This run uses the IHP SG13G2 PDK with a modified .lib file. The gates' delay, capacitance and power values were changed, so the results differ from those of the original IHP SG13G2. The other PDK files (.lef, .gds, wire RC) are unchanged.

===== config.mk =====
export PLATFORM = ihp-sg13g2
export DESIGN_NAME = mem_access_bridge_flat
export DESIGN_NICKNAME = d
export VERILOG_FILES = /design/src/rtl/mem_access_bridge_pkg.sv /design/src/rtl/mem_access_bridge_if.sv /design/src/rtl/mem_access_bridge_load_extender.sv /design/src/rtl/mem_access_bridge.sv /design/src/flat_wrapper.sv
export SDC_FILE = /design/constraint.sdc
export NUM_CORES = 1
export LEC_CHECK = 0
export BUFFER_PORTS_ARGS = -buffer_cell sg13g2_buf_2
export CORE_ASPECT_RATIO = 0.9
export CORE_MARGIN = 35
export CORE_UTILIZATION = 30
export CTS_CLUSTER_DIAMETER = 200
export DETAILED_ROUTE_END_ITERATION = 10
export HOLD_SLACK_MARGIN = 0.03
export LIB_FILES = /design/modified/sg13g2_stdcell_typ_1p20V_25C.lib
export SLEW_MARGIN = 10
export SYNTH_ARGS = -nofsm -noshare
export SYNTH_HDL_FRONTEND = slang
export SYNTH_SLANG_ARGS = --single-unit

===== constraint.sdc =====
create_clock -name clk -period 1.4 [get_ports clk]
set_input_delay 0.14 -clock clk [delete_from_list [all_inputs] [get_ports clk]]
set_output_delay 0.14 -clock clk [all_outputs]
set_load 0.005 [all_outputs]

===== src/rtl/mem_access_bridge_pkg.sv =====
// Shared encodings for the memory access bridge: RV32 load/store func3 codes,
// bridge FSM states, byte-enable masks and the access legality rule.
package mem_access_bridge_pkg;

  localparam logic [2:0] F3_LB  = 3'b000;
  localparam logic [2:0] F3_LH  = 3'b001;
  localparam logic [2:0] F3_LW  = 3'b010;
  localparam logic [2:0] F3_LBU = 3'b100;
  localparam logic [2:0] F3_LHU = 3'b101;
  localparam logic [2:0] F3_SB  = 3'b000;
  localparam logic [2:0] F3_SH  = 3'b001;
  localparam logic [2:0] F3_SW  = 3'b010;

  localparam logic [3:0] BE_NONE = 4'b0000;
  localparam logic [3:0] BE_BYTE = 4'b0001;
  localparam logic [3:0] BE_HALF = 4'b0011;
  localparam logic [3:0] BE_WORD = 4'b1111;

  typedef enum logic [1:0] {
    ST_IDLE = 2'b00,
    ST_BUSY = 2'b01,
    ST_DONE = 2'b10
  } state_e;

  // Unsigned loads exist only on the load side; half/word need natural alignment.
  function automatic logic access_ok(input logic we, input logic [2:0] func3,
                                     input logic [1:0] off);
    logic ok;
    case (func3)
      F3_LB:   ok = 1'b1;
      F3_LH:   ok = ~off[0];
      F3_LW:   ok = (off == 2'b00);
      F3_LBU:  ok = ~we;
      F3_LHU:  ok = ~we & ~off[0];
      default: ok = 1'b0;
    endcase
    return ok;
  endfunction

endpackage


===== src/rtl/mem_access_bridge_if.sv =====
// External memory bus of the bridge: req/ack handshake with word address,
// lane-shifted write data, byte enables and read data.
interface mem_access_bridge_if #(
  parameter int ADDR_W = 32,
  parameter int DATA_W = 32
);
  logic              bus_req;
  logic              bus_we;
  logic [ADDR_W-1:0] bus_addr;
  logic [DATA_W-1:0] bus_wdata;
  logic [3:0]        bus_be;
  logic              bus_ack;
  logic [DATA_W-1:0] bus_rdata;

  modport master (
    output bus_req, bus_we, bus_addr, bus_wdata, bus_be,
    input  bus_ack, bus_rdata
  );

  modport slave (
    input  bus_req, bus_we, bus_addr, bus_wdata, bus_be,
    output bus_ack, bus_rdata
  );
endinterface


===== src/rtl/mem_access_bridge_load_extender.sv =====
// Selects the addressed byte/halfword of a bus read word and sign- or
// zero-extends it according to the RV32 load func3.
module mem_access_bridge_load_extender
  import mem_access_bridge_pkg::*;
(
  input  logic [2:0]  func3_i,
  input  logic [1:0]  offset_i,
  input  logic [31:0] word_i,
  output logic [31:0] data_o
);

  logic [7:0]  byte_s;
  logic [15:0] half_s;

  // Lane select by byte offset, then width/sign extension.
  always_comb begin
    case (offset_i)
      2'b00:   byte_s = word_i[7:0];
      2'b01:   byte_s = word_i[15:8];
      2'b10:   byte_s = word_i[23:16];
      2'b11:   byte_s = word_i[31:24];
      default: byte_s = 8'h00;
    endcase
    if (offset_i[1]) begin
      half_s = word_i[31:16];
    end else begin
      half_s = word_i[15:0];
    end
    case (func3_i)
      F3_LB:   data_o = {{24{byte_s[7]}}, byte_s};
      F3_LH:   data_o = {{16{half_s[15]}}, half_s};
      F3_LW:   data_o = word_i;
      F3_LBU:  data_o = {24'h000000, byte_s};
      F3_LHU:  data_o = {16'h0000, half_s};
      default: data_o = 32'h00000000;
    endcase
  end

endmodule


===== src/rtl/mem_access_bridge.sv =====
// Turns single-request core loads/stores into req/ack bus transactions, stalling
// the core until done. Define MEM_TIMEOUT_EN to abort BUSY after TIMEOUT cycles.
module mem_access_bridge
  import mem_access_bridge_pkg::*;
#(
  parameter int ADDR_W  = 32,
  parameter int DATA_W  = 32,
  parameter int TIMEOUT = 255
) (
  input  logic              clk,
  input  logic              rst,
  input  logic              core_req_i,
  input  logic              core_we_i,
  input  logic [2:0]        core_func3_i,
  input  logic [ADDR_W-1:0] core_addr_i,
  input  logic [DATA_W-1:0] core_wdata_i,
  output logic [DATA_W-1:0] core_rdata_o,
  output logic              core_stall_o,
  output logic              core_err_o,
  mem_access_bridge_if.master bus
);

  state_e            state_q;
  logic [2:0]        func3_q;
  logic [1:0]        off_q;
  logic              we_q;
  logic [DATA_W-1:0] rdata_q;
  logic              err_q;
  logic              bus_req_q;
  logic              bus_we_q;
  logic [ADDR_W-1:0] bus_addr_q;
  logic [DATA_W-1:0] bus_wdata_q;
  logic [3:0]        bus_be_q;

  logic [1:0]        off_s;
  logic              legal_s;
  logic [3:0]        be_s;
  logic [DATA_W-1:0] wdata_s;
  logic [31:0]       ext_s;
  logic              stall_s;

`ifdef MEM_TIMEOUT_EN
  localparam int CNT_W = $clog2(TIMEOUT + 1);
  logic [CNT_W-1:0] cnt_q;
`else
  logic timeout_unused_s;
  assign timeout_unused_s = (TIMEOUT != 0);
`endif

  assign off_s   = core_addr_i[1:0];
  assign legal_s = access_ok(core_we_i, core_func3_i, off_s);

  // Byte enables and lane replication so any enabled lane carries the store data.
  always_comb begin
    case (core_func3_i[1:0])
      2'b00: begin
        be_s    = BE_BYTE << off_s;
        wdata_s = {4{core_wdata_i[7:0]}};
      end
      2'b01: begin
        be_s    = BE_HALF << off_s;
        wdata_s = {2{core_wdata_i[15:0]}};
      end
      2'b10: begin
        be_s    = BE_WORD;
        wdata_s = core_wdata_i;
      end
      default: begin
        be_s    = BE_NONE;
        wdata_s = {DATA_W{1'b0}};
      end
    endcase
  end

  mem_access_bridge_load_extender u_load_extender (
    .func3_i  (func3_q),
    .offset_i (off_q),
    .word_i   (bus.bus_rdata),
    .data_o   (ext_s)
  );

  // Stall follows the request in IDLE so the controller freezes in the request cycle.
  always_comb begin
    case (state_q)
      ST_IDLE: stall_s = core_req_i;
      ST_BUSY: stall_s = 1'b1;
      default: stall_s = 1'b0;
    endcase
  end

  // Bridge FSM with all bus and core results held in registers.
  always_ff @(posedge clk) begin
    if (rst) begin
      state_q     <= ST_IDLE;
      func3_q     <= 3'b000;
      off_q       <= 2'b00;
      we_q        <= 1'b0;
      rdata_q     <= {DATA_W{1'b0}};
      err_q       <= 1'b0;
      bus_req_q   <= 1'b0;
      bus_we_q    <= 1'b0;
      bus_addr_q  <= {ADDR_W{1'b0}};
      bus_wdata_q <= {DATA_W{1'b0}};
      bus_be_q    <= 4'b0000;
`ifdef MEM_TIMEOUT_EN
      cnt_q       <= {CNT_W{1'b0}};
`endif
    end else begin
      case (state_q)
        ST_IDLE: begin
          if (core_req_i) begin
            func3_q <= core_func3_i;
            off_q   <= off_s;
            we_q    <= core_we_i;
            if (legal_s) begin
              state_q     <= ST_BUSY;
              bus_req_q   <= 1'b1;
              bus_we_q    <= core_we_i;
              bus_addr_q  <= {core_addr_i[ADDR_W-1:2], 2'b00};
              bus_wdata_q <= wdata_s;
              bus_be_q    <= be_s;
`ifdef MEM_TIMEOUT_EN
              cnt_q       <= {CNT_W{1'b0}};
`endif
            end else begin
              state_q <= ST_DONE;
              err_q   <= 1'b1;
              rdata_q <= {DATA_W{1'b0}};
            end
          end else begin
            state_q <= ST_IDLE;
          end
        end
        ST_BUSY: begin
          if (bus.bus_ack) begin
            state_q   <= ST_DONE;
            bus_req_q <= 1'b0;
            err_q     <= 1'b0;
            if (we_q) begin
              rdata_q <= {DATA_W{1'b0}};
            end else begin
              rdata_q <= ext_s;
            end
          end
`ifdef MEM_TIMEOUT_EN
          // An ack in the limit cycle is taken above, so it completes normally.
          else if (cnt_q == CNT_W'(TIMEOUT - 1)) begin
            state_q   <= ST_DONE;
            bus_req_q <= 1'b0;
            err_q     <= 1'b1;
            rdata_q   <= {DATA_W{1'b0}};
          end else begin
            cnt_q <= cnt_q + {{(CNT_W-1){1'b0}}, 1'b1};
          end
`else
          else begin
            state_q <= ST_BUSY;
          end
`endif
        end
        ST_DONE: begin
          state_q <= ST_IDLE;
        end
        default: begin
          state_q   <= ST_IDLE;
          bus_req_q <= 1'b0;
        end
      endcase
    end
  end

  assign core_stall_o  = stall_s;
  assign core_rdata_o  = rdata_q;
  assign core_err_o    = err_q;
  assign bus.bus_req   = bus_req_q;
  assign bus.bus_we    = bus_we_q;
  assign bus.bus_addr  = bus_addr_q;
  assign bus.bus_wdata = bus_wdata_q;
  assign bus.bus_be    = bus_be_q;

endmodule


===== src/flat_wrapper.sv =====
// flat-port wrapper written by rule: the top's interface ports become plain ports
module mem_access_bridge_flat import mem_access_bridge_pkg::*;
#(
  parameter int ADDR_W  = 32,
  parameter int DATA_W  = 32,
  parameter int TIMEOUT = 255
)
  (clk, rst, core_req_i, core_we_i, core_func3_i, core_addr_i, core_wdata_i, core_rdata_o, core_stall_o, core_err_o, bus_bus_req, bus_bus_we, bus_bus_addr, bus_bus_wdata, bus_bus_be, bus_bus_ack, bus_bus_rdata);
  mem_access_bridge_if #(.ADDR_W(ADDR_W), .DATA_W(DATA_W)) bus_i ();
  input  logic clk;
  input  logic rst;
  input  logic core_req_i;
  input  logic core_we_i;
  input  logic [2:0] core_func3_i;
  input  logic [ADDR_W-1:0] core_addr_i;
  input  logic [DATA_W-1:0] core_wdata_i;
  output logic [DATA_W-1:0] core_rdata_o;
  output logic core_stall_o;
  output logic core_err_o;
  output wire logic [$bits(bus_i.bus_req)-1:0] bus_bus_req;
  output wire logic [$bits(bus_i.bus_we)-1:0] bus_bus_we;
  output wire logic [$bits(bus_i.bus_addr)-1:0] bus_bus_addr;
  output wire logic [$bits(bus_i.bus_wdata)-1:0] bus_bus_wdata;
  output wire logic [$bits(bus_i.bus_be)-1:0] bus_bus_be;
  input wire logic [$bits(bus_i.bus_ack)-1:0] bus_bus_ack;
  input wire logic [$bits(bus_i.bus_rdata)-1:0] bus_bus_rdata;
  assign bus_bus_req = bus_i.bus_req;
  assign bus_bus_we = bus_i.bus_we;
  assign bus_bus_addr = bus_i.bus_addr;
  assign bus_bus_wdata = bus_i.bus_wdata;
  assign bus_bus_be = bus_i.bus_be;
  assign bus_i.bus_ack = bus_bus_ack;
  assign bus_i.bus_rdata = bus_bus_rdata;
  mem_access_bridge #(.ADDR_W(ADDR_W), .DATA_W(DATA_W), .TIMEOUT(TIMEOUT)) u_core (.clk(clk), .rst(rst), .core_req_i(core_req_i), .core_we_i(core_we_i), .core_func3_i(core_func3_i), .core_addr_i(core_addr_i), .core_wdata_i(core_wdata_i), .core_rdata_o(core_rdata_o), .core_stall_o(core_stall_o), .core_err_o(core_err_o), .bus(bus_i));
endmodule

===== ihp-sg13g2_excerpts/config.mk =====
# Some lines of ihp-sg13g2/config.mk
# The design's config.mk overrides what is set with ?=.
export DONT_USE_CELLS += \
sg13g2_lgcp_1 \
sg13g2_sighold \
sg13g2_slgcp_1 \
sg13g2_dfrbp_2
export IO_PLACER_V ?= Metal2
export IO_PLACER_H ?= Metal3
export CORE_MARGIN ?= 17.5
export PLACE_DENSITY ?= 0.65
export MIN_ROUTING_LAYER    ?= Metal2
export MAX_ROUTING_LAYER    ?= Metal5

===== ihp-sg13g2_excerpts/tech.lef =====
# Some lines of ihp-sg13g2/lef/sg13g2_tech.lef
LAYER Metal2
  TYPE ROUTING ;
  DIRECTION VERTICAL ;
  PITCH 0.48 ;
  WIDTH 0.20 ;
END Metal2
LAYER Metal3
  TYPE ROUTING ;
  DIRECTION HORIZONTAL ;
  PITCH 0.42 ;
  WIDTH 0.20 ;
END Metal3
LAYER Metal4
  TYPE ROUTING ;
  DIRECTION VERTICAL ;
  PITCH 0.48 ;
  WIDTH 0.20 ;
END Metal4
LAYER Metal5
  TYPE ROUTING ;
  DIRECTION HORIZONTAL ;
  PITCH 0.42 ;
  WIDTH 0.20 ;
END Metal5
# Some lines of ihp-sg13g2/lef/sg13g2_stdcell.lef
SITE CoreSite
  CLASS CORE ;
  SIZE 0.48 BY 3.78 ;
END CoreSite

===== ihp-sg13g2_excerpts/setRC.tcl =====
# Some lines of ihp-sg13g2/setRC.tcl
# kohm/um and pF/um, for estimates until the routed wires are extracted.
set_layer_rc -layer Metal2 -resistance 2.53519E-03 -capacitance 1.69121E-04
set_layer_rc -layer Metal3 -resistance 1.54329E-03 -capacitance 1.82832E-04
set_layer_rc -layer Metal4 -resistance 6.31424E-04 -capacitance 1.66454E-04
set_layer_rc -layer Metal5 -resistance 6.84051E-04 -capacitance 8.57431E-05
set_wire_rc -signal -resistance 2.07259E-03 -capacitance 1.73072E-04
set_wire_rc -clock -resistance 2.48603E-03 -capacitance 1.44812E-04

===== ihp-sg13g2_excerpts/modified/cells.lib =====
/* Modified .lib (not the original IHP SG13G2 values) */
/* An excerpt, not the whole library; the values are the modified ones that the flow read. It holds,
   for a selection of cell families, the type with the most instances after synthesis of run 1. It
   also covers part of the worst setup path after layout of run 1. Delay tables are given for some
   arcs of that path, cut to the rows and columns near its slews and loads. Further tables are
   examples, with their first few index points only. Everything else is left out. */
/* /design/modified/sg13g2_stdcell_typ_1p20V_25C.lib (modified) */
library (sg13g2_stdcell_typ_1p20V_25C) {
  delay_model : table_lookup;
  capacitive_load_unit (1,pf);
  leakage_power_unit : "1pW";
  time_unit : "1ns";
  voltage_unit : "1V";
  nom_voltage : 1.2;
  power_lut_template (POWER_7x7ds1) {
    variable_1 : input_transition_time;
    variable_2 : total_output_net_capacitance;
  }
  lu_table_template (TIMING_DELAY_7x7ds1) {
    variable_1 : input_net_transition;
    variable_2 : total_output_net_capacitance;
  }
  power_lut_template (passive_POWER_7x1ds1) {
    variable_1 : input_transition_time;
  }
  cell (sg13g2_a21oi_1) {
    area : 9.072;
    cell_leakage_power : 172.86;
    pin (Y) {
      direction : "output";
      function : "!((A1*A2)+B1)";
      max_capacitance : 0.3;
      timing () {
        related_pin : "A1";
        timing_sense : negative_unate;
        timing_type : combinational;
        cell_rise (TIMING_DELAY_7x7ds1) {
          index_1 ("0.0186, 0.0966, 0.174");
          index_2 ("0.001, 0.0234");
          values ( \
            "0.0408119, 0.155472", \
            "0.0632036, 0.183711", \
            "0.0754608, 0.207453" \
          );
        }
      }
      internal_power () {
        related_pin : "B1";
        rise_power (POWER_7x7ds1) {
          index_1 ("0.0186, 0.0966, 0.174");
          index_2 ("0.001, 0.0234, 0.039");
          values ( \
            "0.00233707, 0.00280336, 0.00276035", \
            "0.00227512, 0.00254401, 0.00259406", \
            "0.0024356, 0.00246423, 0.00252624" \
          );
        }
      }
    }
    pin (A1) {
      direction : "input";
      capacitance : 0.00283308;
      rise_capacitance : 0.00280676;
      fall_capacitance : 0.0028594;
    }
    pin (A2) {
      direction : "input";
      capacitance : 0.00286652;
      rise_capacitance : 0.00291007;
      fall_capacitance : 0.00282297;
    }
    pin (B1) {
      direction : "input";
      capacitance : 0.00270559;
      rise_capacitance : 0.00277187;
      fall_capacitance : 0.00263932;
    }
  }
  cell (sg13g2_and3_1) {
    area : 12.7008;
    cell_leakage_power : 162.795;
    pin (X) {
      direction : "output";
      function : "(A*B*C)";
      max_capacitance : 0.3;
      timing () {
        related_pin : "A";
        timing_sense : positive_unate;
        timing_type : combinational;
        cell_rise (TIMING_DELAY_7x7ds1) {
          index_1 ("0.0186, 0.0966, 0.174");
          index_2 ("0.001, 0.0234, 0.039");
          values ( \
            "0.0773143, 0.142337, 0.180145", \
            "0.104662, 0.170123, 0.208179", \
            "0.12457, 0.191352, 0.229426" \
          );
        }
      }
    }
    pin (A) {
      direction : "input";
      capacitance : 0.00200322;
      rise_capacitance : 0.00199759;
      fall_capacitance : 0.00200884;
    }
    pin (B) {
      direction : "input";
      capacitance : 0.00198638;
      rise_capacitance : 0.00201966;
      fall_capacitance : 0.00195311;
    }
    pin (C) {
      direction : "input";
      capacitance : 0.00199276;
      rise_capacitance : 0.00203552;
      fall_capacitance : 0.00195;
    }
  }
  cell (sg13g2_buf_1) {
    area : 7.2576;
    cell_leakage_power : 156.65;
    pin (X) {
      direction : "output";
      function : "A";
      max_capacitance : 0.3;
    }
    pin (A) {
      direction : "input";
      capacitance : 0.00262553;
      rise_capacitance : 0.00265957;
      fall_capacitance : 0.0025915;
    }
  }
  cell (sg13g2_dfrbpq_1) {
    area : 48.9888;
    cell_leakage_power : 735.143;
    pin (Q) {
      direction : "output";
      function : "IQ";
      max_capacitance : 0.3;
      timing () {
        related_pin : "CLK";
        timing_sense : non_unate;
        timing_type : rising_edge;
        cell_rise (TIMING_DELAY_7x7ds1) {
          index_1 ("0.0186, 0.0966");
          index_2 ("0.001, 0.0234, 0.039");
          values ( \
            "0.153186, 0.217125, 0.259575", \
            "0.190005, 0.254508, 0.297071" \
          );
        }
      }
    }
    pin (CLK) {
      direction : "input";
      capacitance : 0.00315744;
      rise_capacitance : 0.00338506;
      fall_capacitance : 0.00289187;
      internal_power () {
        rise_power (passive_POWER_7x1ds1) {
          index_1 ("0.0186, 0.0966");
          values ( \
            "0.0114887, 0.0110869" \
          );
        }
      }
    }
    pin (D) {
      direction : "input";
      capacitance : 0.00161837;
      rise_capacitance : 0.00160686;
      fall_capacitance : 0.00162988;
    }
    pin (RESET_B) {
      direction : "input";
      capacitance : 0.00579879;
      rise_capacitance : 0.00581011;
      fall_capacitance : 0.00578935;
    }
    ff (IQ,IQN) {
      clear : "RESET_B'";
      clocked_on : "CLK";
      next_state : "D";
    }
  }
  cell (sg13g2_dlygate4sd3_1) {
    area : 16.3296;
    pin (X) {
      direction : "output";
      function : "A";
      max_capacitance : 0.3;
      timing () {
        related_pin : "A";
        timing_sense : positive_unate;
        timing_type : combinational;
        cell_fall (TIMING_DELAY_7x7ds1) {
          index_1 ("0.0186, 0.0966, 0.174");
          index_2 ("0.001, 0.0234, 0.039");
          values ( \
            "0.272787, 0.33216, 0.36216", \
            "0.305577, 0.364931, 0.394539", \
            "0.333046, 0.392448, 0.422498" \
          );
        }
      }
    }
    pin (A) {
      direction : "input";
      capacitance : 0.00174203;
      rise_capacitance : 0.00172047;
      fall_capacitance : 0.00176361;
    }
  }
  cell (sg13g2_inv_1) {
    area : 5.4432;
    cell_leakage_power : 68.0435;
    pin (Y) {
      direction : "output";
      function : "!(A)";
      max_capacitance : 0.3;
      timing () {
        related_pin : "A";
        timing_sense : negative_unate;
        timing_type : combinational;
        cell_rise (TIMING_DELAY_7x7ds1) {
          index_1 ("0.0186, 0.0966");
          index_2 ("0.001, 0.0234, 0.039");
          values ( \
            "0.0141896, 0.0585789, 0.0884145", \
            "0.027485, 0.0878915, 0.118916" \
          );
        }
      }
    }
    pin (A) {
      direction : "input";
      capacitance : 0.00237998;
      rise_capacitance : 0.00242294;
      fall_capacitance : 0.00233704;
    }
  }
  cell (sg13g2_mux2_1) {
    area : 18.144;
    cell_leakage_power : 268.51;
    pin (X) {
      direction : "output";
      function : "(!S*A0)+(S*A1)";
      max_capacitance : 0.3;
      timing () {
        related_pin : "A0";
        timing_sense : positive_unate;
        timing_type : combinational;
        cell_rise (TIMING_DELAY_7x7ds1) {
          index_1 ("0.0186, 0.0966");
          index_2 ("0.001, 0.0234, 0.039");
          values ( \
            "0.0528785, 0.100146, 0.129856", \
            "0.0766482, 0.124138, 0.153913" \
          );
        }
      }
    }
    pin (A0) {
      direction : "input";
      capacitance : 0.00211322;
      rise_capacitance : 0.00214549;
      fall_capacitance : 0.00208094;
    }
    pin (A1) {
      direction : "input";
      capacitance : 0.0021923;
      rise_capacitance : 0.00222444;
      fall_capacitance : 0.00216016;
    }
    pin (S) {
      direction : "input";
      capacitance : 0.00383824;
      rise_capacitance : 0.00387341;
      fall_capacitance : 0.00380306;
    }
  }
  cell (sg13g2_nand3_1) {
    area : 9.072;
    cell_leakage_power : 89.8003;
    pin (Y) {
      direction : "output";
      function : "!(A*B*C)";
      max_capacitance : 0.3;
      timing () {
        related_pin : "C";
        timing_sense : negative_unate;
        timing_type : combinational;
        cell_fall (TIMING_DELAY_7x7ds1) {
          index_1 ("0.0966, 0.174, 0.3294");
          index_2 ("0.001, 0.0234");
          values ( \
            "0.09284, 0.250615", \
            "0.111876, 0.280205", \
            "0.138039, 0.33088" \
          );
        }
      }
    }
    pin (A) {
      direction : "input";
      capacitance : 0.00233261;
      rise_capacitance : 0.00236175;
      fall_capacitance : 0.00230348;
    }
    pin (B) {
      direction : "input";
      capacitance : 0.00243769;
      rise_capacitance : 0.00252308;
      fall_capacitance : 0.0023523;
    }
    pin (C) {
      direction : "input";
      capacitance : 0.00241313;
      rise_capacitance : 0.0025112;
      fall_capacitance : 0.00231505;
    }
  }
  cell (sg13g2_nor3_1) {
    area : 9.072;
    cell_leakage_power : 125.511;
    pin (Y) {
      direction : "output";
      function : "!(A+B+C)";
      max_capacitance : 0.3;
      timing () {
        related_pin : "A";
        timing_sense : negative_unate;
        timing_type : combinational;
        cell_rise (TIMING_DELAY_7x7ds1) {
          index_1 ("0.0186, 0.0966");
          index_2 ("0.001, 0.0234");
          values ( \
            "0.0522013, 0.187409", \
            "0.0695912, 0.206029" \
          );
        }
      }
    }
    pin (A) {
      direction : "input";
      capacitance : 0.00228834;
      rise_capacitance : 0.0022573;
      fall_capacitance : 0.00231938;
    }
    pin (B) {
      direction : "input";
      capacitance : 0.00229692;
      rise_capacitance : 0.00228961;
      fall_capacitance : 0.00230423;
    }
    pin (C) {
      direction : "input";
      capacitance : 0.00220306;
      rise_capacitance : 0.0022619;
      fall_capacitance : 0.00214422;
    }
  }
  cell (sg13g2_o21ai_1) {
    area : 9.072;
    cell_leakage_power : 226.686;
    pin (Y) {
      direction : "output";
      function : "!((A1+A2)*B1)";
      max_capacitance : 0.3;
      timing () {
        related_pin : "A1";
        timing_sense : negative_unate;
        timing_type : combinational;
        cell_rise (TIMING_DELAY_7x7ds1) {
          index_1 ("0.0186, 0.0966");
          index_2 ("0.001, 0.0234");
          values ( \
            "0.0728572, 0.243753", \
            "0.10393, 0.279075" \
          );
        }
      }
      internal_power () {
        related_pin : "B1";
        rise_power (POWER_7x7ds1) {
          index_1 ("0.0186, 0.0966");
          index_2 ("0.001, 0.0234");
          values ( \
            "0.0024166, 0.00314943", \
            "0.00219775, 0.00281263" \
          );
        }
      }
    }
    pin (A1) {
      direction : "input";
      capacitance : 0.00333783;
      rise_capacitance : 0.00342954;
      fall_capacitance : 0.00324613;
    }
    pin (A2) {
      direction : "input";
      capacitance : 0.00330719;
      rise_capacitance : 0.00349226;
      fall_capacitance : 0.00312212;
    }
    pin (B1) {
      direction : "input";
      capacitance : 0.00317753;
      rise_capacitance : 0.00326662;
      fall_capacitance : 0.00308844;
    }
  }
  cell (sg13g2_or2_1) {
    area : 9.072;
    cell_leakage_power : 222.896;
    pin (X) {
      direction : "output";
      function : "(A+B)";
      max_capacitance : 0.3;
      timing () {
        related_pin : "B";
        timing_sense : positive_unate;
        timing_type : combinational;
        cell_rise (TIMING_DELAY_7x7ds1) {
          index_1 ("0.174, 0.3294");
          index_2 ("0.0234, 0.039");
          values ( \
            "0.220447, 0.275018", \
            "0.262152, 0.316453" \
          );
        }
      }
    }
    pin (A) {
      direction : "input";
      capacitance : 0.00187625;
      rise_capacitance : 0.00186907;
      fall_capacitance : 0.00188342;
    }
    pin (B) {
      direction : "input";
      capacitance : 0.00174581;
      rise_capacitance : 0.00178521;
      fall_capacitance : 0.00170641;
    }
  }
  cell (sg13g2_tiehi) {
    area : 7.2576;
    cell_leakage_power : 108.003;
    pin (L_HI) {
      direction : "output";
      function : "1";
    }
  }
}

(results with the modified .lib)
# --- Yosys cells after proc, flatten, opt, wreduce, memory -nomap -nowiden ---
# Cells that the tools add are included.
word_totals:
  reg_bits: 109
  elab_cells: 70
classes:
  eq_ne: 19
  shift: 2
  muxes: 23
  bitwise: 4
  reduce_logical: 11
op_table:
  columns: ["operator", "count"]
  rows:
  - ["case mux 32 bit (5 select lines)", 1]
  - ["2-to-1 mux 32 bit", 4]
  - ["case mux 32 bit (3 select lines)", 1]
  - ["case mux 32 bit (2 select lines)", 1]
  - ["case mux 8 bit (4 select lines)", 1]
  - ["2-to-1 mux 16 bit", 1]
  - ["== test 3 bit (second input constant)", 4]
  - ["case mux 4 bit (3 select lines)", 1]
  - ["== test 2 bit (second input constant)", 4]
  - ["logical NOT 2 bit", 4]
  - ["AND reduction 4 bit", 2]
  - ["== test 2 x 1 -> 1 bit (second input constant)", 3]
  - ["== test 3 x 1 -> 1 bit (second input constant)", 2]
  - ["== test 3 x 2 -> 1 bit (second input constant)", 2]
  - ["logical NOT 3 bit", 2]
  - ["2-to-1 mux 2 bit", 3]
  - ["inequality test 2 bit (second input constant)", 3]
  - ["2-to-1 mux 1 bit", 5]
  - ["case mux 1 bit (5 select lines)", 1]
  - ["case mux 1 bit (2 select lines)", 2]
  - ["case mux 2 bit (2 select lines)", 1]
  - ["left shift 1 x 2 -> 4 bit (first input constant)", 1]
  - ["left shift 2 x 2 -> 4 bit (first input constant)", 1]
  - ["NOT 1 bit", 3]
  - ["other kinds (6)", 6]

# --- Logic depth before layout (Yosys ltp) ---
# Gate-level depths: netlist of run 1.
depth:
  ltp_word: 6
  ltp_mapped: 8

# --- Cells and area by module ---
# From an unflattened synthesis of run 1, not the netlist that was laid out.
hier_totals:
  cells_unflattened: 691
  area_unflattened_um2: 11141.5
by_module_without_submodules:
  columns: ["mod", "n_inst", "cells_each", "area_each_um2", "seq_area_each_um2"]
  rows:
  - ["mem_access_bridge", 1, 584, 10071.7, 5339.8]
  - ["mem_access_bridge_load_extender", 1, 107, 1069.8, 0.0]

# --- Worst setup path after synthesis of run 1 ---
# OpenSTA, ideal clock, no wires.
synth_path:
  path_type: "register to register"
  from: "reg u_core.state_q[1]"
  to: "reg u_core.rdata_q[14], in the netlist u_core.core_rdata_o[14]"
  arrival_time_ns: 0.782
  t_required_ns: 1.272
  path_slack_ns: 0.490
  path_stages_with_launch: 7
  n_path_buf: 3
  cell_sequence: "dfrbpq_1 -> or2_1 -> buf_1 -> or3_1 -> buf_4 -> buf_4 -> o21ai_1"
synth_between:
  elab_chain_cells: 3
synth_lines:
  columns: ["element", "line", "source"]
  rows:
  - ["start, declared", "mem_access_bridge.sv:23", "state_e state_q;"]
  - ["start signal, assigned", "mem_access_bridge.sv:94", "state_q <= ST_IDLE;"]
  - ["start signal, assigned", "mem_access_bridge.sv:116", "state_q <= ST_BUSY;"]
  - ["start signal, assigned", "mem_access_bridge.sv:126", "state_q <= ST_DONE;"]
  - ["== test 2 x 1 -> 1 bit or logical NOT 2 bit (tied branches)", "mem_access_bridge.sv:109", "case (state_q)"]
  - ["inequality test 2 bit (no source line) or nonzero test 2 bit (tied branches)", null, null]
  - ["AND reduction 4 bit (no source line)", null, null]
  - ["end signal, assigned", "mem_access_bridge.sv:98", "rdata_q <= {DATA_W{1'b0}};"]
  - ["end signal, assigned", "mem_access_bridge.sv:128", "rdata_q <= {DATA_W{1'b0}};"]
  - ["end signal, assigned", "mem_access_bridge.sv:140", "rdata_q <= {DATA_W{1'b0}};"]
  - ["end, declared", "mem_access_bridge.sv:27", "logic [DATA_W-1:0] rdata_q;"]
# Parallel ways exist; a longest one is shown, timed or not.
# A chain may end at the register's enable or synchronous reset.

# --- Worst setup path after layout of run 1 ---
layout_path:
  from: "in core_we_i"
  to: "reg u_core.bus_addr_q[9], in the netlist u_core.bus.bus_addr[9]"
layout_between:
  elab_chain_cells: 4
layout_lines:
  columns: ["element", "line", "source"]
  rows:
  - ["start, declared", "flat_wrapper.sv:13", "input logic core_we_i;"]
  - ["NOT 1 bit *", "mem_access_bridge_pkg.sv:33, mem_access_bridge_pkg.sv:34", null]
  - ["AND 1 bit", "mem_access_bridge_pkg.sv:34", "F3_LHU: ok = ~we & ~off[0];"]
  - ["case mux 1 bit (5 select lines) *", "mem_access_bridge_pkg.sv:29", "case (func3)"]
  - ["AND reduction 3 bit (no source line) *", null, null]
  - ["end signal, assigned", "mem_access_bridge.sv:102", "bus_addr_q <= {ADDR_W{1'b0}};"]
  - ["end signal, assigned", "mem_access_bridge.sv:119", "bus_addr_q <= {core_addr_i[ADDR_W-1:2], 2'b00};"]
  - ["end, declared", "mem_access_bridge.sv:31", "logic [ADDR_W-1:0] bus_addr_q;"]
# Every way passes the cells marked *; elsewhere a longest branch is shown, timed or not.

# --- The excerpt's cells in the synthesized netlist of run 1 ---
synth_cell_usage:
  columns: ["cell_type", "count", "total_area_um2"]
  rows:
  - ["dfrbpq_1", 109, 5339.8]
  - ["a21oi_1", 78, 707.6]
  - ["o21ai_1", 72, 653.2]
  - ["nand3_1", 71, 644.1]
  - ["buf_1", 44, 319.3]
  - ["nor3_1", 34, 308.4]
  - ["and3_1", 24, 304.8]
  - ["mux2_1", 19, 344.7]
  - ["inv_1", 7, 38.1]
  - ["or2_1", 4, 36.3]
  - ["tiehi", 1, 7.3]
  - ["other types (19)", 186, 2066.8]
  - ["all cells", 649, 10770.5]

# --- Slew, load and delay along the final worst setup path of run 1 ---
# Extracted parasitics: loads include the wires, and delays are computed at the effective capacitance, not at the whole load.
layout_launch:
  path_type: "input to register"
  input_arrival_ns: 0.1400
layout_path_arcs:
  columns: ["cell_type", "arc", "edges", "input_wire_delay_ns", "in_slew_ns", "output_load_pF", "arc_delay_ns"]
  rows:
  - ["dlygate4sd3_1", "A to X", "fall to fall", 0.0001, 0.0002, 0.0082, 0.2842]
  - ["buf_2", "A to X", "fall to fall", 0.0002, 0.0392, 0.0128, 0.0657]
  - ["a221oi_1", "B2 to Y", "fall to rise", 0.0000, 0.0245, 0.0126, 0.1852]
  - ["or2_1", "B to X", "rise to rise", 0.0002, 0.1882, 0.0264, 0.2345]
  - ["buf_2", "A to X", "rise to rise", 0.0002, 0.1430, 0.0396, 0.1275]
  - ["buf_1", "A to X", "rise to rise", 0.0014, 0.0697, 0.0429, 0.1452]
  - ["nand3_1", "C to Y", "rise to fall", 0.0011, 0.1366, 0.0071, 0.1474]
  - ["a21oi_1", "A1 to Y", "fall to rise", 0.0001, 0.1023, 0.0067, 0.0952]
layout_capture:
  arrival_time_ns: 1.4282
  t_required_ns: 1.5152
  path_slack_ns: 0.0870

(results with the modified .lib)
==> metrics.md, run 1 <==
| Metric | Value |
|---|---|
| Failing checks | `max-fanout violations` |
| Most frequent CP cell | `buf_2` |
| Length of routed wiring on Metal2 | `~17000 um` |
| Gr ovfl total | `0` |
| DR top layer | `Metal5` |
| Crit path cell chain | `dlygate4sd3_1, buf_2, a221oi_1, or2_1, buf_2, buf_1, nand3_1, a21oi_1` |
| Metal3 routed WL | `16300 um` |
| Fillers | `2174` |
| Max-slew violations | `0` |
| Initial antenna violation count | `0` |
| Max Cap Violations | `0` |
| Post-CTS Setup Bufs | `0` |
| Via count | `5884` |
| Total CTS buffers | `17` |
| Pin count of the biggest net entering global routing | `17` |
| Final Hold Fails | `0` |
| Initial cell density of the core | `31.0%` |
| Crit path max-delay family | `buffers and inverters` |
| Pre-Repair DR Iteration Count | `5` |
| CP required | `1.52 ns` |
| Top FF cell, synth | `dfrbpq_1` |
| FP Rows | `46` |
| # diodes | `0` |
| Mean post-synth cell area | `16.6 um^2` |
| Post-Synthesis Cells | `649` |
| Port Buffer Count | `205` |
| Max FO, Critical Path | `8` |
| Detailed-route wire length | `33500 um` |
| Critical Path Start Type | `input pin` |
| Crit path buffers/inverters | `4` |
| First-pass GRT wire length | `47200 um` |
| CTS H-tree lvls | `4` |
| Clock sinks | `109` |
| Synth top area share | `49.6%` |
| Pwr per Cell Area | `591 nW/um^2` |
| Die Ht | `250 um` |
| Final min period | `about 1.3 ns` |
| Synth warn | `1` |
| Setup Crit Path Kind | `input pin to flop` |
| Final period util | `93.8%` |
| Wirelength per Cell | `about 32 um` |
| Max-fanout violation count | `1` |
| Top-level I/O count | `208` |
| Area grow syn2layout | `35.1%` |
| Least-Margin Pin Slew | `0.278 ns` |
| Via count of the first global-routing pass | `6180` |
| Crit path DAT | `1.43 ns` |
| Mapped cell area | `approximately 11000 um^2` |
| Routability Congestion | `0.591` |
| Die area | `67400 um^2` |
| Most frequent cell after synthesis | `dfrbpq_1` |
| Yosys cell types | `30` |
| DRT iter0 DRCs | `approximately 370` |
| Core area | `34700 um^2` |
| Post-CTS resize count | `0` |
| Final #Nets | `approximately 1100` |
| Via density per instance | `5.70` |
| Die X-Extent | `roughly 270 um` |
| #FFs+latches synth | `109` |
| CTS clk-pin slew, worst paths | `0.02 ns` |
| RSZ-0062 raised after global routing | `false` |
| Sequential share of the synthesized area | `49.6%` |
| Synth area leaders | `dfrbpq_1 50%, a21oi_1 6.6%, o21ai_1 6.1%, nand3_1 6.0%, a22oi_1 4.2%` |
| CTS Buffer Depth | `2` |
| Setup TNS | `0 ns` |
| Peak supply drop | `roughly 22000 uV` |
| GRT Total Usage | `under 10%` |
| WL Metal4 | `about 520 um` |
| DRT antenna net count | `0` |
| Clock latency on the worst-skew pair | `0.25 ns` |
| Final Util | `between 40% and 50%` |
| Clock Skew | `0.0212 ns` |
| DRC Markers | `0` |
| N_taps | `0` |
| CTS tree | `built` |
| Dpl hpwl | `about 28000 um` |
| HP Class | `input pin to flop` |
| CP peak stage delay | `0.28 ns` |
| Clk root buf | `buf_8` |
| Top post-synthesis cells by count | `109 x dfrbpq_1, 78 x a21oi_1, 72 x o21ai_1, 71 x nand3_1, 44 x buf_1` |
| # setup viols final | `0` |
| Critical path's slowest cell | `dlygate4sd3_1` |
| Max Freq | `762 MHz` |
| Fraction of layout cells with a size suffix above 1 | `23.1%` |
| LEAKAGE | `2400 nW` |
| Synth area leader | `dfrbpq_1` |
| Status | `finished with violations` |
| Rel. slew slack | `just under 90%` |
| Worst Setup End Kind | `flop` |
-- sequential cells by signal, indices dropped and copies added, names as in the netlist --
| signal | flops |
|---|---|
| u_core.off_q | 2 |
| u_core.bus.bus_wdata | 32 |
| u_core.bus.bus_be | 4 |
| u_core.state_q | 2 |
| u_core.func3_q | 3 |
| u_core.core_rdata_o | 32 |
| u_core.bus.bus_req | 1 |
| u_core.core_err_o | 1 |
| u_core.bus.bus_addr | 30 |
| u_core.we_q | 1 |
| u_core.bus.bus_we | 1 |
-- report_power, final --
| part | switching (mW) | total, mW | internal [mW] |
|---|---|---|---|
| registers | 0.0523 | 4.63 | 4.58 |
| logic | 0.532 | 1.02 | 0.484 |
| clock network | 0.991 | 2.95 | 1.96 |
-- layer usage --
layer / global-route usage [%] / up-vias
Metal3: 11.4 / 94
Metal2: 14.5 / 2682
Metal4: 0 / 2
Metal1: - / 3106
Metal5: 0 / -
-- area by class of cell --
class / instances / area, um^2 / share of cell area (%)
flip-flops and latches: 109 / 5340 / 36.7
multi-input cells: 451 / 4520 / 31.1
repair buffers: 335 / 3070 / 21.1
tie cells: 111 / 806 / 5.54
clock buffers: 20 / 777 / 5.34
inverters: 7 / 38.1 / 0.262
-- through the flow --
step | setup slack, ns | power (mW) | hold slack [ns] | std cells | cell area, um^2
after global routing | 0.0468 | 8.90 | 0.0342 | 1033 | 14500
after CTS | 0.221 | 8.63 | 0.0324 | 1020 | 14300
after global placement | 0.256 | 5.61 | 0.252 | 986 | 13300
after detailed placement | 0.160 | 5.62 | 0.254 | 988 | 13400
final | 0.0870 | 8.59 | 0.0673 | 1033 | 14500
after floorplan | 0.490 | 5.25 | 0.241 | 758 | 11600
-- placed cells by master, fill, tap and decap left out, types with 3 or more instances in the layout --
| master | count |
|---|---|
| buf_2 | 218 |
| dfrbpq_1 | 109 |
| tiehi | 109 |
| buf_1 | 92 |
| a21oi_1 | 78 |
| o21ai_1 | 72 |
| nand3_1 | 71 |
| a22oi_1 | 42 |
| nor3_1 | 34 |
| dlygate4sd3_1 | 25 |
| and3_1 | 24 |
| nand2_1 | 23 |
| mux2_1 | 19 |
| buf_16 | 16 |
| nor2_1 | 15 |
| nor2b_1 | 13 |
| nand2b_1 | 12 |
| a221oi_1 | 10 |
| nand4_1 | 8 |
| nand3b_1 | 8 |
| and2_1 | 8 |
| inv_1 | 7 |
| nor4_1 | 6 |
| or2_1 | 4 |
| buf_4 | 3 |
-- what timing repair did --
item / CTS / global route
endpoints found under the setup margin: 0 / 0
hold buffers: 12 / 13
hold endpoints to repair: 12 / 13
-- worst register-to-register path, stage delays in order, from the launching register on --
cell	delay, ns
dfrbpq_1	0.19
or2_1	0.23
or3_1	0.38
buf_4	0.13
o21ai_1	0.11
-- cells by family after synthesis --
logic type             after synthesis  share of synthesized area (%)
AND/OR/NAND/NOR                    229                           20.2
AO/OA/AOI/OAI                      202                           18.2
flip-flops                         109                           49.6
buffers and inverters               87                           8.36
multiplexers                        20                           3.55
other                                2                          0.135
-- worst paths after layout --
kind	end	slack, ns	cells past startpoint	startpoint
worst max-delay path	u_core.bus.bus_addr[9]	0.09	8	core_we_i
worst min-delay path	u_core.bus.bus_addr[29]	0.07	3	core_addr_i[29]
worst max register to register	u_core.core_rdata_o[26]	0.20	4	u_core.state_q[1]
worst min register to register	u_core.bus.bus_be[2]	0.26	2	u_core.bus.bus_be[2]
Note: power is estimated with default switching activity, not from simulation.
==> inputs of run 2 (changes only) <==
ABC_AREA = 1   (was not set)
(results with the modified .lib)
==> run 2 against run 1 <==
Against the previous run: the flow still finishes with violations (max-fanout violations); hold slack got worse by 0.012 ns; non-clock buffer count fell by 31; first-iteration DRC count fell by 33%; via count rose by 2.2%; combinational power is essentially flat; final area grew 2.9%; power increased by 0.34%; sequential cell count unchanged; cell count rose by 14%; synthesized cell count is 23% higher; clock power is essentially flat.
==> metrics.md, run 2 <==
| Metric | Value |
|---|---|
| Max Freq | `879 MHz (+15%)` |
| Initial cell density of the core | `31.0% (-0.061 points)` |
| Via density per instance | `5.12 (-10%)` |
| Most common cell after layout, fill and taps aside | `nor2_1` |
| Post-synthesis mux area share | `0% (-3.6 points)` |
| Clock latency on the worst-skew pair | `0.24 ns (about the same)` |
| Max-slew violations | `0 (unchanged)` |
| Die area | `69200 um^2 (+2.7%)` |
| Core area | `36100 um^2 (+3.9%)` |
| CTS H-tree lvls | `4 (unchanged)` |
| Max FO, Critical Path | `8 (unchanged)` |
| Wirelength per Cell | `28.2 um (-13%)` |
| Via count of the first global-routing pass | `6355 (+2.8%)` |
| Setup TNS | `0 ns (unchanged)` |
| #FFs+latches synth | `109 (unchanged)` |
| Sequential share of the synthesized area | `47.8% (-1.8 points)` |
| Dpl hpwl | `27500 um (-2.5%)` |
| Area grow syn2layout | `34.0%` |
| Critical Path Start Type | `flop` |
| Routability Congestion | `0.600 (+1.5%)` |
| Gr ovfl total | `0 (unchanged)` |
| Post-CTS resize count | `0 (unchanged)` |
| Combinational fraction of design power | `11.6% (-0.2 points)` |
| Clock Skew | `0.00310 ns (-0.0181 ns)` |
| FP Rows | `47 (+2.2%)` |
| Psw | `1.56 mW (-0.77%)` |
| Clk root buf | `buf_8` |
| # setup viols final | `0 (unchanged)` |
| DRT antenna net count | `0 (unchanged)` |
| Final min period | `1.14 ns (-0.176 ns)` |
| Max Cap Violations | `0 (unchanged)` |
| Fraction of layout cells with a size suffix above 1 | `21.9% (-1.2 points)` |
| DRC Markers | `0 (unchanged)` |
| Max-fanout violation count | `1 (unchanged)` |
| Register share of total power | `54.0% (about the same)` |
| Die X-Extent | `273 um (+1.4%)` |
| Post-Synthesis Cells | `798 (+23%)` |
| Status | `finished with violations` |
| DRT iter0 DRCs | `250 (-33%)` |
| Pint | `7.06 mW (+0.59%)` |
| Synth top area share | `47.8% (-1.8 points)` |
| Detailed-route wire length | `33100 um (-0.98%)` |
| Top post-synthesis cells by count | `240 x nor2_1, 116 x nor3_1, 109 x dfrbpq_1, 105 x nor2b_1, 76 x inv_1` |
| Pwr per Cell Area | `576 nW/um^2 (-2.5%)` |
| Synth area leaders | `dfrbpq_1 48%, nor2_1 16%, nor3_1 9.4%, nor2b_1 8.5%, inv_1 3.7%` |
| CP required | `1.52 ns (about the same)` |
| Peak supply drop | `7110 uV (-67%)` |
| Final Hold Fails | `0 (unchanged)` |
| Final period util | `81.2% (-13 points)` |
| Crit path DAT | `1.26 ns (-0.17 ns)` |
| Part of the power in the clock network | `34.5% (+0.2 points)` |
| # diodes | `0 (unchanged)` |
| XOR/XNOR Fraction of Synth Area | `0% (unchanged)` |
| Setup Crit Path Kind | `flop to flop` |
| Mapped cell area | `11200 um^2 (+3.7%)` |
| Mean post-synth cell area | `14.0 um^2 (-16%)` |
| Most frequent cells in the layout | `240 x nor2_1, 209 x buf_2, 116 x nor3_1, 109 x dfrbpq_1, 109 x tiehi` |
| HP Class | `input pin to flop` |
| Compound-cell area share of the yosys netlist | `5.16% (-13 points)` |
| Setup slack after layout | `0.263 ns (+0.176 ns)` |
| Synth warn | `1 (unchanged)` |
| Switching portion of total power | `18.1% (-0.20 points)` |
| Pre-Repair DR Iteration Count | `6 (+1)` |
| Least-Margin Pin Slew | `0.318 ns (+0.0402 ns)` |
| RSZ-0062 raised after global routing | `false` |
| Yosys cell types | `19 (-37%)` |
| Post-synthesis simple-gate area fraction | `37.2% (+17 points)` |
| Top-level I/O count | `208 (unchanged)` |
| Final Util | `41.5% (-0.40 points)` |
| Via count | `6012 (+2.2%)` |
| Synth area leader | `dfrbpq_1` |
| Die Ht | `253 um (+1.3%)` |
| Worst Setup End Kind | `flop` |
| Port Buffer Count | `205 (unchanged)` |
| Largest family of logic cells by synthesized area | `simple AND/OR/NAND/NOR gates` |
| Final #Nets | `1277 (+12%)` |
| Pre-CTS setup slack | `0.281 ns (+0.121 ns)` |
| Non-filler cells, final | `1174 (+14%)` |
| LEAKAGE | `2490 nW (+3.6%)` |
| CTS clk-pin slew, worst paths | `0.02 ns (about the same)` |
| CTS Buffer Depth | `2 (unchanged)` |
| Most frequent cell after synthesis | `nor2_1` |
| Clock sinks | `109 (unchanged)` |
| Rel. slew slack | `87.3% (-1.6 points)` |
| CTS hold repair buffers | `28 (+16)` |
| Total CTS buffers | `17 (unchanged)` |
| Cells after DPL | `1125 (+14%)` |
| Top FF cell, synth | `dfrbpq_1` |
| GRT Total Usage | `6.22% (-0.17 points)` |
| N_taps | `0 (unchanged)` |
| Post-CTS Setup Bufs | `0 (unchanged)` |
| Initial antenna violation count | `0 (unchanged)` |
| CTS tree | `built` |
| Failing checks | `max-fanout violations` |
| Pin count of the biggest net entering global routing | `17 (unchanged)` |
| First-pass GRT wire length | `47300 um (+0.31%)` |
run 2: changes by cell type after synthesis, sizes merged, moves of 19 or more:
cell	delta
buf	-23
nor2b	+92
nand2	-23
and3	-24
nand3	-71
o21ai	-72
a21oi	-36
inv	+75
nor2	+229
nor3	+103
mux2	-19
a22oi	-24
run 2: final cells by class:
class,count,area [um^2]
Clock buffer,20,777
Fill cell,2330,21100
Inverter,82,472
Multi-Input combinational cell,548,4730
Sequential cell,109,5340
Tie cell,111,806
Timing Repair Buffer,304,2840
run 2: per-stage QoR:
| step | instance area, um^2 | hold WS (ns) | total power [mW] |
|---|---|---|---|
| finish | 15000 | 0.0556 | 8.62 |
| global route | 15000 | 0.0359 | 8.93 |
| CTS | 15000 | 0.0305 | 8.69 |
| detailed placement | 13700 | 0.255 | 5.62 |
| global placement | 13700 | 0.254 | 5.61 |
| floorplan | 12000 | 0.223 | 5.25 |
run 2: kinds of logic after synthesis:
group / after synthesis
simple gates: 488
flops: 109
buf+inv: 139
other cells: 2
compound gates: 60
run 2: worst max-delay path, cell delays in order, from the launching register on:
cell,delay [ns]
dfrbpq_1,0.20
buf_1,0.11
inv_1,0.04
nor2_1,0.03
nor3_1,0.06
nor2_1,0.03
nor3_1,0.24
buf_1,0.17
nor3_1,0.04
nor2b_1,0.04
nor2b_1,0.03
nor2b_1,0.04
run 2: path summary, 6_finish.rpt:
check                                   to  depth (start not counted)                startpoint  slack, ns
setup / recovery   u_core.core_rdata_o[29]                         11           u_core.off_q[1]       0.26
setup reg to reg   u_core.core_rdata_o[29]                         11           u_core.off_q[1]       0.26
hold reg to reg   u_core.bus.bus_wdata[11]                          2  u_core.bus.bus_wdata[11]       0.26
hold / removal          u_core.bus.bus_req                          2                       rst       0.06
run 2: per-layer routing:
metal / global-route usage (%) / wire length (um) / up-vias
Metal4: 0 / 441 / 6
Metal2: 14.2 / 16800 / 2677
Metal3: 10.9 / 15900 / 89
Metal1: - / - / 3240
Metal5: 0 / 52 / -
run 2: power groups by stage:
stage / clock network (mW) / logic [mW] / registers [mW]
final: 2.97 / 0.999 / 4.65
after global routing: 3.15 / 1.11 / 4.66
after CTS: 3.04 / 0.994 / 4.65
after detailed placement: 0 / 0.934 / 4.68
after global placement: 0 / 0.926 / 4.68
after floorplan: 0 / 0.583 / 4.67
==> inputs of run 3 (changes only) <==
clock period = 1.1 ns   (was 1.4 ns; I/O delays follow)
(results with the modified .lib)
==> run 3 against run 2 <==
Against the previous run: largest power group unchanged; largest cell class unchanged; first-iteration DRC count shrank 12%; die area stayed put; the run still ends with max-fanout violations unresolved; combinational power increased by 30%; highest routed layer is now Metal4; hold slack lost 0.011 ns; sequential share of layout area is 0.54 points lower; sequential power is 28% higher; final area is 1.5% higher; critical path depth stayed put; routed wire length is 0.31% higher; global-route usage about the same; utilization up 0.64 points; register-to-register slack lost 0.14 ns; critical endpoint is now u_core.bus.bus_wdata[26].
==> metrics.md, run 3 (synthesis gave the netlist of run 2 again) <==
| Metric | Value |
|---|---|
| CTS H-tree lvls | `4 (unchanged)` |
| Clock latency on the worst-skew pair | `0.24 ns (about the same)` |
| Via count of the first global-routing pass | `6378 (+0.36%)` |
| Via density per instance | `5.01 (-2.1%)` |
| Max FO, Critical Path | `8 (unchanged)` |
| Peak supply drop | `14300 uV (+100%)` |
| Clk root buf | `buf_8` |
| Die Ht | `253 um (unchanged)` |
| Most frequent CP cell | `nor2_1` |
| CTS tree | `built` |
| Rel. slew slack | `91.2% (+3.9 points)` |
| Final #Nets | `1294 (+1.3%)` |
| Cells after DPL | `1131 (+0.53%)` |
| Routability Congestion | `0.595 (-0.75%)` |
| FP Rows | `47 (unchanged)` |
| Most common cell after layout, fill and taps aside | `nor2_1` |
| CP peak stage delay | `0.28 ns (+0.04 ns)` |
| Fraction of layout cells with a size suffix above 1 | `21.9% (+0.023 points)` |
| Total CTS buffers | `17 (unchanged)` |
| Crit path cell chain | `dlygate4sd3_1, buf_2, inv_1, nor2_1, nor3_1, nor2_1, nor2_2, buf_1, buf_1, nor2_1, nor3_1` |
| WHS Path Cells | `4 (+2)` |
| Clock Skew | `0.00407 ns (+0.000972 ns)` |
| LEAKAGE | `2470 nW (-0.85%)` |
| Crit path DAT | `1.09 ns (-0.17 ns)` |
| Worst hold start | `bus_bus_ack` |
| Pre-CTS setup slack | `0.110 ns (-0.171 ns)` |
| Critical Path Start Type | `input pin` |
| CTS Buffer Depth | `2 (unchanged)` |
| DRC Markers | `0 (unchanged)` |
| WL Metal4 | `509 um (+15%)` |
| Critical path's slowest cell | `dlygate4sd3_1` |
| Final Util | `42.1% (+0.64 points)` |
| DRT iter0 DRCs | `220 (-12%)` |
| Status | `finished with violations` |
| Power Total | `11.0 mW (+28%)` |
| Detailed-route wire length | `33200 um (+0.31%)` |
| Crit Reg-Reg Startpoint | `u_core.state_q[1]` |
| End of the worst hold path | `u_core.state_q[0]` |
| # diodes | `0 (unchanged)` |
| Pre-Repair DR Iteration Count | `4 (-2)` |
| First-pass GRT wire length | `47100 um (-0.50%)` |
| Gr ovfl total | `0 (unchanged)` |
| Die X-Extent | `273 um (unchanged)` |
| Max Freq | `1020 MHz` |
| Setup Crit Path Kind | `input pin to flop` |
| Final period util | `89.1%` |
| Worst Setup End Kind | `flop` |
| DRT antenna net count | `0 (unchanged)` |
| Length of routed wiring on Metal2 | `16900 um (+0.69%)` |
| GRT Total Usage | `6.18% (-0.044 points)` |
| Max-fanout violation count | `1 (unchanged)` |
| Least-Margin Pin Slew | `0.220 ns (-0.0989 ns)` |
| Most frequent cells in the layout | `240 x nor2_1, 213 x buf_2, 116 x nor3_1, 109 x dfrbpq_1, 109 x tiehi` |
| Via count | `5969 (-0.72%)` |
| Dpl hpwl | `27600 um (+0.30%)` |
| Max-slew violations | `0 (unchanged)` |
| Metal3 routed WL | `15900 um (-0.18%)` |
| Wirelength per Cell | `27.9 um (-1.1%)` |
| Pwr per Cell Area | `725 nW/um^2 (+26%)` |
| Reg2reg path depth | `9 (-2)` |
| Initial antenna violation count | `0 (unchanged)` |
| Post-CTS Setup Bufs | `0 (unchanged)` |
| Area grow syn2layout | `36.1%` |
| HP Class | `input pin to flop` |
| Max Cap Violations | `0 (unchanged)` |
| Final min period | `between 0.9 and 1 ns` |
| CP required | `1.21 ns (-0.31 ns)` |
| # setup viols final | `0 (unchanged)` |
| Top-level I/O count | `208 (unchanged)` |
| Setup slack after layout | `0.120 ns (-0.143 ns)` |
| Pin count of the biggest net entering global routing | `17 (unchanged)` |
| Final Hold Fails | `0 (unchanged)` |
| Core area | `36100 um^2 (unchanged)` |
| Die area | `69200 um^2 (unchanged)` |
| CTS clk-pin slew, worst paths | `0.02 ns (about the same)` |
| Crit. Startpoint | `core_addr_i[0]` |
| Initial cell density of the core | `31.0% (unchanged)` |
| R2R setup slack | `0.12 ns (-0.14 ns)` |
| Failing checks | `max-fanout violations` |
| Setup TNS | `0 ns (unchanged)` |
| N_taps | `0 (unchanged)` |
| Reg-to-reg endpoint | `u_core.bus.bus_wdata[26]` |
| Port Buffer Count | `205 (unchanged)` |
| Non-filler cells, final | `1191 (+1.4%)` |
| Clock sinks | `109 (unchanged)` |
| RSZ-0062 raised after global routing | `false` |
run 3: layout make-up:
class	instances	area [um^2]
fill	2310	20900
sequential	109	5340
multi-input combinational	548	4730
timing repair buffer	321	3070
tie	111	806
clock buffer	20	777
inverter	82	472
run 3: worst max path at each step:
stage | end | slack, ns | cells past startpoint
after floorplan | u_core.core_rdata_o[7] | 0.32 | 12
after global placement | u_core.bus.bus_addr[15] | 0.13 | 9
after detailed placement | u_core.bus.bus_addr[8] | 0.11 | 11
after CTS | u_core.bus.bus_addr[18] | 0.12 | 9
after global routing | u_core.core_rdata_o[3] | 0.03 | 10
final | u_core.bus.bus_wdata[26] | 0.12 | 11
run 3: metal layers:
| layer | part of all wire, % | vias to the layer above | track usage [%] |
|---|---|---|---|
| Metal5 | 0 | - | 0 |
| Metal1 | - | 3275 | - |
| Metal3 | 48 | 79 | 10.8 |
| Metal4 | 1.5 | 0 | 0.104 |
| Metal2 | 51 | 2615 | 14.1 |
run 3: critical path, delay by kind of cell:
kind	cells	cell delay [ns]
buffers and inverters	5	0.65
and+or+nand+nor	6	0.34
run 3: report_power, final:
part | total (mW) | internal, mW | switching (mW)
Clock | 3.79 | 2.49 | 1.30
Sequential | 5.93 | 5.85 | 0.0738
Combinational | 1.30 | 0.672 | 0.631
Total | 11.0 | 9.01 | 2.00
run 3: metrics by stage:
| stage | area, um^2 | hold slack, ns |
|---|---|---|
| floorplan | 12000 | 0.193 |
| global route | 15200 | 0.0379 |
| finish | 15200 | 0.0450 |
| global placement | 13800 | 0.240 |
| CTS | 15200 | 0.0319 |
| detailed placement | 13800 | 0.241 |
run 3: timing repair:
action	4_1_cts	5_1_grt
hold endpoints to repair	40	0
gates resized for setup	0	1
setup endpoints to repair	0	1
hold buffers	40	0
